==> src/rtl/arb_pkg.sv <==
// arb_pkg: shared defaults and source-id type for the request queue and round-robin arbiter
package arb_pkg;
  localparam int DEF_NUM_REQ = 4;
  localparam int DEF_DEPTH = 4;
  localparam int DEF_DATA_W = 8;
  localparam int SRC_W = $clog2(DEF_NUM_REQ);
  typedef logic [SRC_W-1:0] src_t;
endpackage

==> src/rtl/arq_fifo.sv <==
// arq_fifo: single-channel synchronous FIFO with simultaneous push/pop on a full queue
import arb_pkg::*;
module arq_fifo #(
  parameter int DEPTH = DEF_DEPTH,
  parameter int DATA_W = DEF_DATA_W,
  localparam int AW = $clog2(DEPTH),
  localparam int CW = $clog2(DEPTH + 1)
) (
  input  logic              clk,
  input  logic              rst,
  input  logic              push,
  input  logic              pop,
  input  logic [DATA_W-1:0] din,
  output logic [DATA_W-1:0] dout,
  output logic [CW-1:0]     count,
  output logic              full,
  output logic              empty
);
  logic [DATA_W-1:0] mem [DEPTH];
  logic [AW-1:0] wr_ptr, rd_ptr;
  logic do_push, do_pop;
  assign empty = count == '0;
  assign full = count == CW'(DEPTH);
  assign do_pop = pop && !empty;
  assign do_push = push && (!full || do_pop);
  assign dout = mem[rd_ptr];
  always_ff @(posedge clk) begin
    if (rst) begin
      wr_ptr <= '0;
      rd_ptr <= '0;
      count <= '0;
    end else begin
      if (do_push) begin
        mem[wr_ptr] <= din;
        wr_ptr <= wr_ptr + AW'(1);
      end
      if (do_pop) rd_ptr <= rd_ptr + AW'(1);
      count <= count + CW'(do_push) - CW'(do_pop);
    end
  end
endmodule

==> src/rtl/arbiter_request_queue.sv <==
// arbiter_request_queue: per-requester FIFOs feeding an external arbiter, popped by one-hot grant
import arb_pkg::*;
module arbiter_request_queue #(
  parameter int NUM_REQ = DEF_NUM_REQ,
  parameter int DEPTH = DEF_DEPTH,
  parameter int DATA_W = DEF_DATA_W
) (
  input  logic                      clk,
  input  logic                      rst,
  input  logic [NUM_REQ-1:0]        wr_en,
  input  logic [NUM_REQ*DATA_W-1:0] wr_data,
  output logic [NUM_REQ-1:0]        full,
  output logic [NUM_REQ-1:0]        REQ,
  input  logic [NUM_REQ-1:0]        GNT,
  output logic                      out_valid,
  output logic [DATA_W-1:0]         out_data,
  output src_t                      out_src,
  output logic [NUM_REQ-1:0]        err_ovf,
  output logic                      err_gnt
);
  localparam int CW = $clog2(DEPTH + 1);
  logic [NUM_REQ-1:0] pop, empty;
  logic [CW-1:0] count [NUM_REQ];
  logic [DATA_W-1:0] head [NUM_REQ];
  logic multi, one_hot;
  src_t sel;
  assign multi = (GNT & (GNT - NUM_REQ'(1))) != '0;
  assign one_hot = |GNT && !multi;
  assign REQ = ~empty;
  for (genvar g = 0; g < NUM_REQ; g++) begin : ch
    assign pop[g] = one_hot && GNT[g] && count[g] != '0;
    arq_fifo #(.DEPTH(DEPTH), .DATA_W(DATA_W)) u_fifo (
      .clk(clk),
      .rst(rst),
      .push(wr_en[g]),
      .pop(pop[g]),
      .din(wr_data[g*DATA_W +: DATA_W]),
      .dout(head[g]),
      .count(count[g]),
      .full(full[g]),
      .empty(empty[g])
    );
  end
  always_comb begin
    sel = '0;
    for (int i = 0; i < NUM_REQ; i++) sel = GNT[i] ? src_t'(i) : sel;
  end
  always_ff @(posedge clk) begin
    if (rst) begin
      out_valid <= 1'b0;
      out_data <= '0;
      out_src <= '0;
      err_ovf <= '0;
      err_gnt <= 1'b0;
    end else begin
      out_valid <= |pop;
      err_gnt <= multi;
      err_ovf <= err_ovf | (wr_en & full & ~pop);
      if (|pop) begin
        out_data <= head[sel];
        out_src <= sel;
      end
    end
  end
endmodule

==> config.mk <==
export PLATFORM = ihp-sg13g2
export DESIGN_NAME = arbiter_request_queue
export DESIGN_NICKNAME = d
export VERILOG_FILES = /design/src/rtl/arb_pkg.sv /design/src/rtl/arq_fifo.sv /design/src/rtl/arbiter_request_queue.sv
export SDC_FILE = /design/constraint.sdc
export NUM_CORES = 1
export LEC_CHECK = 0
export BUFFER_PORTS_ARGS = -buffer_cell sg13g2_buf_4
export CORE_ASPECT_RATIO = 2
export CORE_MARGIN = 20
export CORE_UTILIZATION = 35
export CTS_BUF_LIST = sg13g2_buf_16
export DETAILED_ROUTE_END_ITERATION = 10
export HOLD_SLACK_MARGIN = 0.15
export PLACE_DENSITY = 0.58
export RECOVER_POWER = 50
export SYNTH_ARGS = -nofsm -noshare
export SYNTH_HDL_FRONTEND = slang
export SYNTH_SLANG_ARGS = --single-unit
==> constraint.sdc <==
create_clock -name clk -period 2 [get_ports clk]
set_clock_uncertainty 0.1 [all_clocks]
set_input_delay 0.2 -clock clk [delete_from_list [all_inputs] [get_ports clk]]
set_output_delay 0.2 -clock clk [all_outputs]
set_load 0.03 [all_outputs]
==> impl_metrics.yaml, run 1 <==
outcome:
  outcome: "complete, but fails checks"
  failed_checks: "fanout limit"
cts:
  clk_pin_slew_worst_paths_ps: 20
  cts_buffers: 49
  cts_tree: "built"
  clk_path_buf_depth: 3
  cts.sinks: 180
  worstSkewPairLatency_ps: 300
  cts-root-buf: "buf_16"
  cts_setup_buffers: 0
  cts_htree_levels: 5
die:
  nWellTaps: 0
  die_h_um: 338
  coreArea_um2: 43900
  num_io_pins: 66
  rows: 78
  die_area_um2: 63900
  die_w_um: 189
  initial_core_util: 0.355
timing:
  max-slew-margin-rel: 0.817
  period_needed_ps: 1790
  finalSetupViolations: 0
  worst_pin_slew_ps: 458
  tns_ps: 0
  max_freq_mhz: 559
  hold_viol_final: 0
  timing.hold.ws_ps: 178
  finalMaxSlewViolations: 0
  drv_fanout: 1
  rsz0062_at_grt: "false"
  fin_crit_sh: 0.895
route:
  firstDrtPassIters: 4
  wl_per_cell_um: 27.9
  drc: 0
  routed_wl_um: 27400
  via_per_inst: 5.62
  ant_nets: 0
  num_vias: 5530
  first_iter_violations: 252
logic_synthesis:
  synth_most_common_cell: "dfrbpq_1"
  synth.top_cell.area_share: 0.567
  seq_area_frac_synth: 0.567
  synth-main-ff-cell: "dfrbpq_1"
  yosysTopAreaCell: "dfrbpq_1"
  synth_area_leaders: "dfrbpq_1 57%, mux2_1 17%, mux4_1 5.9%"
  ys_ff_latch: 180
  synth_area_per_cell_um2: 23.6
  synthTopCellsByCount: "180 x dfrbpq_1, 150 x mux2_1, 40 x a21oi_1"
  synth_area_um2: 15600
  syn_inst: 659
  synth_warnings: 1
  ys_types: 35
power_and_ir_drop:
  ir_worst_vdd_v: 0.00765
  p_per_area_nw_per_um2: 600
  power.leakage_nw: 1620
global_route:
  overflow: 0
  grt_pass1_wl_um: 42100
  grt_pass1_vias: 5894
  antenna_found_initial: 0
  grt_usage: 0.0597
  grt_start_max_net_pins: 17
worst_setup_path:
  cp.required_ps: 2070
  crit_type: "in2reg"
  crit_path_start_kind: "input pin"
  crit_path_max_fanout: 8
  critical_path_arrival_ps: 1860
  end_kind: "flip-flop"
layout:
  fill_cells: 2527
  nets: 1016
  fin_area_um2: 20200
  diodes: 0
  drive_gt1_frac: 0.104
  syn_to_final_growth_pct: 29.7
placed_design:
  io_buffers: 65
  place_area_um2: 17500
  gp_congestion: 0.481
  dp_hpwl_um: 21100
worst_hold_path:
  holdCritPathClass: "reg2reg"
job:
  cap_violations: 0
layout by cell type (no fill, tap or decap), types with 3 or more instances in the layout:
cell | synthesis | final
dfrbpq_1 | 180 | 180
tiehi | 1 | 180
mux2_1 | 150 | 150
buf_1 | 23 | 56
buf_16 | 0 | 49
a21oi_1 | 40 | 43
buf_4 | 10 | 43
inv_1 | 27 | 39
dlygate4sd3_1 | 0 | 39
nor2_1 | 34 | 34
mux4_1 | 24 | 24
nand2_1 | 16 | 18
a221oi_1 | 18 | 18
o21ai_1 | 14 | 14
xnor2_1 | 11 | 11
nor4_1 | 6 | 10
nor3_1 | 7 | 9
nor2b_1 | 7 | 9
nand3_1 | 7 | 7
a21o_1 | 6 | 6
and2_1 | 5 | 5
and3_1 | 5 | 5
xor2_1 | 5 | 5
nor4_2 | 9 | 5
nand4_1 | 4 | 4
or4_1 | 4 | 4
or3_1 | 3 | 3
nand2b_1 | 3 | 3
buf_2 | 19 | 3
final timing paths:
path	startpoint	end	slack, ps	cells past startpoint
worst min-delay path	err_ovf[3]$_SDFF_PP0_	err_ovf[3]$_SDFF_PP0_	180	2
worst max-delay path	GNT[0]	ch[1].u_fifo.mem[3][7]$_DFFE_PP_	210	8
worst max register to register	ch[0].u_fifo.count[2]$_SDFF_PP0_	ch[0].u_fifo.mem[3][3]$_DFFE_PP_	330	6
worst min register to register	err_ovf[3]$_SDFF_PP0_	err_ovf[3]$_SDFF_PP0_	180	2
what timing repair did:
| item | CTS | global route |
|---|---|---|
| gates resized for setup | 0 | 0 |
| hold endpoints to repair | 150 | 0 |
| hold buffers | 39 | 0 |
where the power goes:
part | switching, mW | internal, mW
Clock | 1.35 | 3.56
Sequential | 0.275 | 5.88
Combinational | 0.390 | 0.648
Total | 2.01 | 10.1
critical path, stage by stage:
cell           delay [ps]
dlygate4sd3_1         370
buf_4                  90
nor3_1                220
nand2_2               120
a21o_1                220
nor4_1                120
buf_1                 280
mux2_1                220
registers in the layout, summed over array words and instances (netlist names), named ones only:
| register | flops |
|---|---|
| out_valid | 1 |
| err_ovf | 4 |
| out_data | 8 |
| ch.u_fifo.mem | 128 |
| ch.u_fifo.count | 12 |
| ch.u_fifo.wr_ptr | 8 |
| ch.u_fifo.rd_ptr | 8 |
| out_src | 2 |
| err_gnt | 1 |
cells by family after synthesis:
family / Yosys count / share of synthesized area
AND/OR/NAND/NOR: 124 / 0.0816
buffers and inverters: 83 / 0.0466
AO/OA/AOI/OAI: 81 / 0.0560
other: 1 / 0.000466
XOR/XNOR: 16 / 0.0149
flip-flops: 180 / 0.567
multiplexers: 174 / 0.234
cell type report:
cell class                 count  area (um2)  share of cell area
clock buffer                  49        2220               0.110
timing repair buffer         141        1690              0.0840
tie                          180        1310              0.0648
clock inverter                12        65.3             0.00324
inverter                      27         147             0.00728
multi-input combinational    395        5920               0.293
sequential                   180        8820               0.437
metal layers:
layer	routed length [um]	share of wire	GRT usage
Metal2	16400	0.60	0.169
Metal3	10400	0.38	0.0799
Metal4	566	0.021	0.00105
Metal5	2	0.000073	0
stage by stage:
stage | worst slack, ps | power [mW] | cells | util
finish | 210 | 12.1 | 984 | 0.460
floorplan | 613 | 6.88 | 838 | -
global placement | 382 | 7.20 | 884 | 0.399
detailed placement | 377 | 7.21 | 884 | 0.399
global route | 112 | 12.5 | 984 | 0.460
CTS | 316 | 12.2 | 984 | 0.466
Power figures use the tool's default switching activity.
==> inputs of run 2 (changes only) <==
==> constraint.sdc (replaced) <==
create_clock -name clk -period 2 [get_ports clk]
set_clock_uncertainty 0.1 [all_clocks]
set_input_delay 0 -clock clk [delete_from_list [all_inputs] [get_ports clk]]
set_output_delay 0 -clock clk [all_outputs]
set_load 0.03 [all_outputs]
==> run 2 against run 1 <==
Against the previous run: the flow still finishes with violations (fanout limit); routed wire length barely moved; cell count rose by 0.61%; die area did not move; final area rose by 0.69%; fmax fell by 8.5%; register-to-register slack got worse by 150 ps; critical path type unchanged; largest cell class unchanged; largest power group unchanged.
==> impl_metrics.yaml, run 2 (same netlist as run 1, synthesis figures left out) <==
placed_design:
  dp_slack_ps: 296
  io_buffers: 65
  gp_congestion: 0.479
  dp_hpwl_um: 21000
timing:
  fin_crit_sh: 0.978
  finalMaxSlewViolations: 0
  tns_ps: 0
  drv_fanout: 1
  max-slew-margin-rel: 0.694
  finalSetupViolations: 0
  max_freq_mhz: 511
  worst_pin_slew_ps: 767
  fin_ws_ps: 43.8
  timing.hold.ws_ps: 182
  hold_viol_final: 0
  period_needed_ps: 1960
  rsz0062_at_grt: "false"
die:
  initial_core_util: 0.355
  die_w_um: 189
  die_area_um2: 63900
  num_io_pins: 66
  nWellTaps: 0
  die_h_um: 338
  rows: 78
  coreArea_um2: 43900
route:
  routed_wl_um: 27400
  first_iter_violations: 248
  ant_nets: 0
  drc: 0
  num_vias: 5559
  firstDrtPassIters: 4
  via_per_inst: 5.62
  wl_per_cell_um: 27.7
worst_setup_path:
  r2r_cells: 6
  reg2reg_to: "out_src[0]$_SDFFE_PP0P_"
  crit_type: "in2reg"
  crit_path_max_fanout: 5
  cp.required_ps: 2060
  path_cells: "dlygate4sd3_1 > buf_1 > or3_1 > dlygate4sd3_1 > nor3_2 > nor4_1 > nor3_1 > dlygate4sd3_1 > nor3_1"
  crit_path_start_kind: "input pin"
  reg2reg_slack_ps: 180
  timing.critical_path.mode_cell: "dlygate4sd3_1"
  r2r_start: "ch[1].u_fifo.count[0]$_SDFF_PP0_"
  cp_slowest_cell: "dlygate4sd3_1"
  end_kind: "flip-flop"
  critPathMaxStageDelay_ps: 410
  critical_path_arrival_ps: 2010
cts:
  worstSkewPairLatency_ps: 290
  cts_setup_buffers: 0
  cts.sinks: 180
  clk_pin_slew_worst_paths_ps: 20
  cts_htree_levels: 5
  cts-root-buf: "buf_16"
  clk_path_buf_depth: 3
  cts_tree: "built"
  cts_buffers: 49
  ctsResizeCount: 0
  cts_hold_buf: 47
worst_hold_path:
  hold_depth: 2
  holdCritPathClass: "reg2reg"
  hp-start: "err_ovf[1]$_SDFF_PP0_"
  whs_endpoint: "err_ovf[1]$_SDFF_PP0_"
power_and_ir_drop:
  p_per_area_nw_per_um2: 597
  power.leakage_nw: 1630
  ir_worst_vdd_v: 0.00407
layout:
  nets: 1022
  diodes: 0
  final_cell_mix: "180 x dfrbpq_1, 180 x tiehi, 150 x mux2_1"
  largest_registers: "ch.u_fifo.mem x128, ch.u_fifo.count x12"
  syn_to_final_growth_pct: 30.6
  drive_gt1_frac: 0.103
  largest_reg_flops: 128
  largest_register: "ch.u_fifo.mem"
global_route:
  overflow: 0
  grt_pass1_wl_um: 42100
  grt_pass1_vias: 5962
  grt_start_max_net_pins: 17
  antenna_found_initial: 0
  grt_usage: 0.0588
job:
  cap_violations: 0
outcome:
  failed_checks: "fanout limit"
  outcome: "complete, but fails checks"
[run 2: worst max path at each step]
stage	from	slack (ps)	endpoint
after floorplan	ch[3].u_fifo.count[1]$_SDFF_PP0_	610	out_data[6]$_SDFFE_PP0P_
after global placement	GNT[2]	320	ch[2].u_fifo.mem[2][0]$_DFFE_PP_
after detailed placement	ch[3].u_fifo.count[0]$_SDFF_PP0_	300	ch[3].u_fifo.mem[3][6]$_DFFE_PP_
after CTS	rst	120	ch[0].u_fifo.mem[3][7]$_DFFE_PP_
after global routing	rst	10	ch[0].u_fifo.mem[3][7]$_DFFE_PP_
final	GNT[2]	40	out_src[0]$_SDFFE_PP0P_
[run 2: worst max-delay path: cells and delay by family]
family	cells	cell delay [ps]
buf+inv	4	1280
simple gates	5	730
[run 2: cell type report]
type	count	area (um2)
clock inverters	12	65.3
multi-input cells	395	5950
tie cells	180	1310
flip-flops and latches	180	8820
clock buffers	49	2220
repair buffers	147	1810
inverters	27	147
fillers	2454	23600
[run 2: where the power goes]
part	internal, mW	switching (mW)	total [mW]
Sequential	5.88	0.271	6.15
Clock	3.56	1.37	4.94
Combinational	0.657	0.382	1.04
Total	10.1	2.02	12.1
[run 2: routing by layer]
layer / global-route usage / up-vias / wire [um] / part of all wire
Metal5: 0 / - / 20 / 0.00073
Metal4: 0 / 3 / 498 / 0.018
Metal3: 0.0788 / 66 / 10300 / 0.37
Metal2: 0.167 / 2478 / 16700 / 0.61
Metal1: - / 3012 / - / -
[run 2: through the flow]
| step | power, mW | std cells | utilization | instance area [um2] |
|---|---|---|---|---|
| floorplan | 6.88 | 838 | - | 16900 |
| global placement | 7.19 | 882 | 0.399 | 17500 |
| detailed placement | 7.20 | 882 | 0.399 | 17500 |
| CTS | 12.2 | 990 | 0.468 | 20500 |
| global route | 12.5 | 990 | 0.463 | 20300 |
| finish | 12.1 | 990 | 0.463 | 20300 |
==> inputs of run 3 (changes only) <==
--- a/config.mk
+++ b/config.mk
@@ -8,11 +8,11 @@
 export BUFFER_PORTS_ARGS = -buffer_cell sg13g2_buf_4
 export CORE_ASPECT_RATIO = 2
 export CORE_MARGIN = 20
-export CORE_UTILIZATION = 35
+export CORE_UTILIZATION = 40
 export CTS_BUF_LIST = sg13g2_buf_16
 export DETAILED_ROUTE_END_ITERATION = 10
 export HOLD_SLACK_MARGIN = 0.15
-export PLACE_DENSITY = 0.58
+export PLACE_DENSITY = 0.64
 export RECOVER_POWER = 50
 export SYNTH_ARGS = -nofsm -noshare
 export SYNTH_HDL_FRONTEND = slang
==> run 3 against run 2 <==
Against the previous run: the run still ends with fanout limit unresolved; sequential share of layout area increased by 0.19 points; via count is 1.3% lower; routed wire length is 3.0% lower; worst hold slack got worse by 1.8 ps; largest power group unchanged; critical path depth is the same.
==> impl_metrics.yaml, run 3 (same netlist as run 1, synthesis figures left out) <==
outcome:
  outcome: "complete, but fails checks"
  failed_checks: "fanout limit"
power_and_ir_drop:
  ir_worst_vdd_v: 0.0101
  power.leakage_nw: 1300
  p_per_area_nw_per_um2: 598
route:
  firstDrtPassIters: 4
  top_layer: "Metal5"
  drc: 0
  dr_wl_metal3_um: 9870
  wl_metal4_um: 647
  ant_nets: 0
  wl_metal2_um: 16100
  routed_wl_um: 26600
  first_iter_violations: 263
  num_vias: 5489
  wl_per_cell_um: 27.0
  via_per_inst: 5.57
cts:
  clk_pin_slew_worst_paths_ps: 20
  worstSkewPairLatency_ps: 290
  ctsResizeCount: 0
  cts_buffers: 49
  cts-root-buf: "buf_16"
  clk_path_buf_depth: 3
  cts_htree_levels: 5
  cts_tree: "built"
  cts.sinks: 180
job:
  cap_violations: 0
global_route:
  antenna_found_initial: 0
  grt_usage: 0.0642
  overflow: 0
  grt_pass1_wl_um: 41000
  grt_start_max_net_pins: 17
  grt_pass1_vias: 5813
worst_setup_path:
  reg2reg_slack_ps: 160
  end_kind: "flip-flop"
  crit_path_max_fanout: 8
  cp.required_ps: 2070
  critical_path_arrival_ps: 1940
  crit_type: "in2reg"
  crit_path_start_kind: "input pin"
  r2r_start: "ch[0].u_fifo.count[0]$_SDFF_PP0_"
  crit_start: "GNT[2]"
  crit_end: "ch[0].u_fifo.mem[1][7]$_DFFE_PP_"
  reg2reg_to: "ch[0].u_fifo.mem[1][7]$_DFFE_PP_"
  r2r_cells: 7
layout:
  nets: 1018
  largest_register: "ch.u_fifo.mem"
  diodes: 0
  final_util: 0.527
  largest_registers: "ch.u_fifo.mem x128, ch.u_fifo.count x12"
  final_cell_mix: "180 x dfrbpq_1, 180 x tiehi, 150 x mux2_1"
  largest_reg_flops: 128
  syn_to_final_growth_pct: 30.0
  drive_gt1_frac: 0.0994
placed_design:
  io_buffers: 65
  dp_hpwl_um: 20400
  dp_slack_ps: 295
  gp_congestion: 0.482
die:
  coreArea_um2: 38400
  die_area_um2: 57200
  nWellTaps: 0
  rows: 73
  die_w_um: 179
  die_h_um: 319
  initial_core_util: 0.405
  num_io_pins: 66
worst_hold_path:
  holdCritPathClass: "reg2reg"
  hold_depth: 2
timing:
  worst_pin_slew_ps: 744
  timing.hold.ws_ps: 180
  rsz0062_at_grt: "false"
  drv_fanout: 1
  max-slew-margin-rel: 0.703
  hold_viol_final: 0
  finalSetupViolations: 0
  max_freq_mhz: 535
  finalMaxSlewViolations: 0
  tns_ps: 0
  period_needed_ps: 1870
  fin_ws_ps: 130
  fin_crit_sh: 0.935
## run 3: cell count changes in the layout (fill, tap and decap cells not counted), sizes merged
cell | previous run | this run
buf | 149 | 147
dlygate4sd3 | 47 | 45
## run 3: worst min path at each step
stage | startpoint | endpoint | slack [ps]
floorplan | wr_en[2] | err_ovf[2]$_SDFF_PP0_ | 10
global placement | wr_data[19] | ch[2].u_fifo.mem[3][3]$_DFFE_PP_ | 110
detailed placement | wr_data[16] | ch[2].u_fifo.mem[2][0]$_DFFE_PP_ | 110
CTS | wr_data[10] | ch[1].u_fifo.mem[2][2]$_DFFE_PP_ | 170
global route | wr_data[8] | ch[1].u_fifo.mem[1][0]$_DFFE_PP_ | 150
finish | err_ovf[1]$_SDFF_PP0_ | err_ovf[1]$_SDFF_PP0_ | 180
## run 3: routing by layer
metal   GRT usage  up-vias
Metal5          0        -
Metal3     0.0866       73
Metal4          0        2
Metal1          -     3014
Metal2      0.179     2400
## run 3: area by class of cell
| cell class | instances | area [um2] |
|---|---|---|
| fill | 2014 | 18200 |
| clock buffer | 49 | 2220 |
| sequential | 180 | 8820 |
| tie | 180 | 1310 |
| inverter | 27 | 147 |
| timing repair buffer | 143 | 1740 |
| clock inverter | 12 | 65.3 |
| multi-input combinational | 395 | 5930 |
## run 3: through the flow
stage	instance area, um2	power, mW	cells
floorplan	16900	6.88	838
global placement	17500	7.18	880
detailed placement	17500	7.19	880
CTS	20500	12.2	986
global route	20200	12.5	986
finish	20200	12.1	986
## run 3: critical path, stage by stage
cell	delay [ps]
dlygate4sd3_1	360
buf_1	110
nor2_1	180
nand2_2	100
a21o_1	180
nor4_1	130
buf_1	280
mux2_1	220
dlygate4sd3_1	380
## run 3: what timing repair did
item                                   CTS  global route
setup buffers                            0             0
endpoints found under the hold margin  176             0
hold buffers                            45             0
## run 3: where the power goes
part / switching [mW] / total (mW) / internal [mW]
Combinational: 0.381 / 1.04 / 0.656
Sequential: 0.271 / 6.15 / 5.88
Clock: 1.35 / 4.92 / 3.56
Total: 2.00 / 12.1 / 10.1
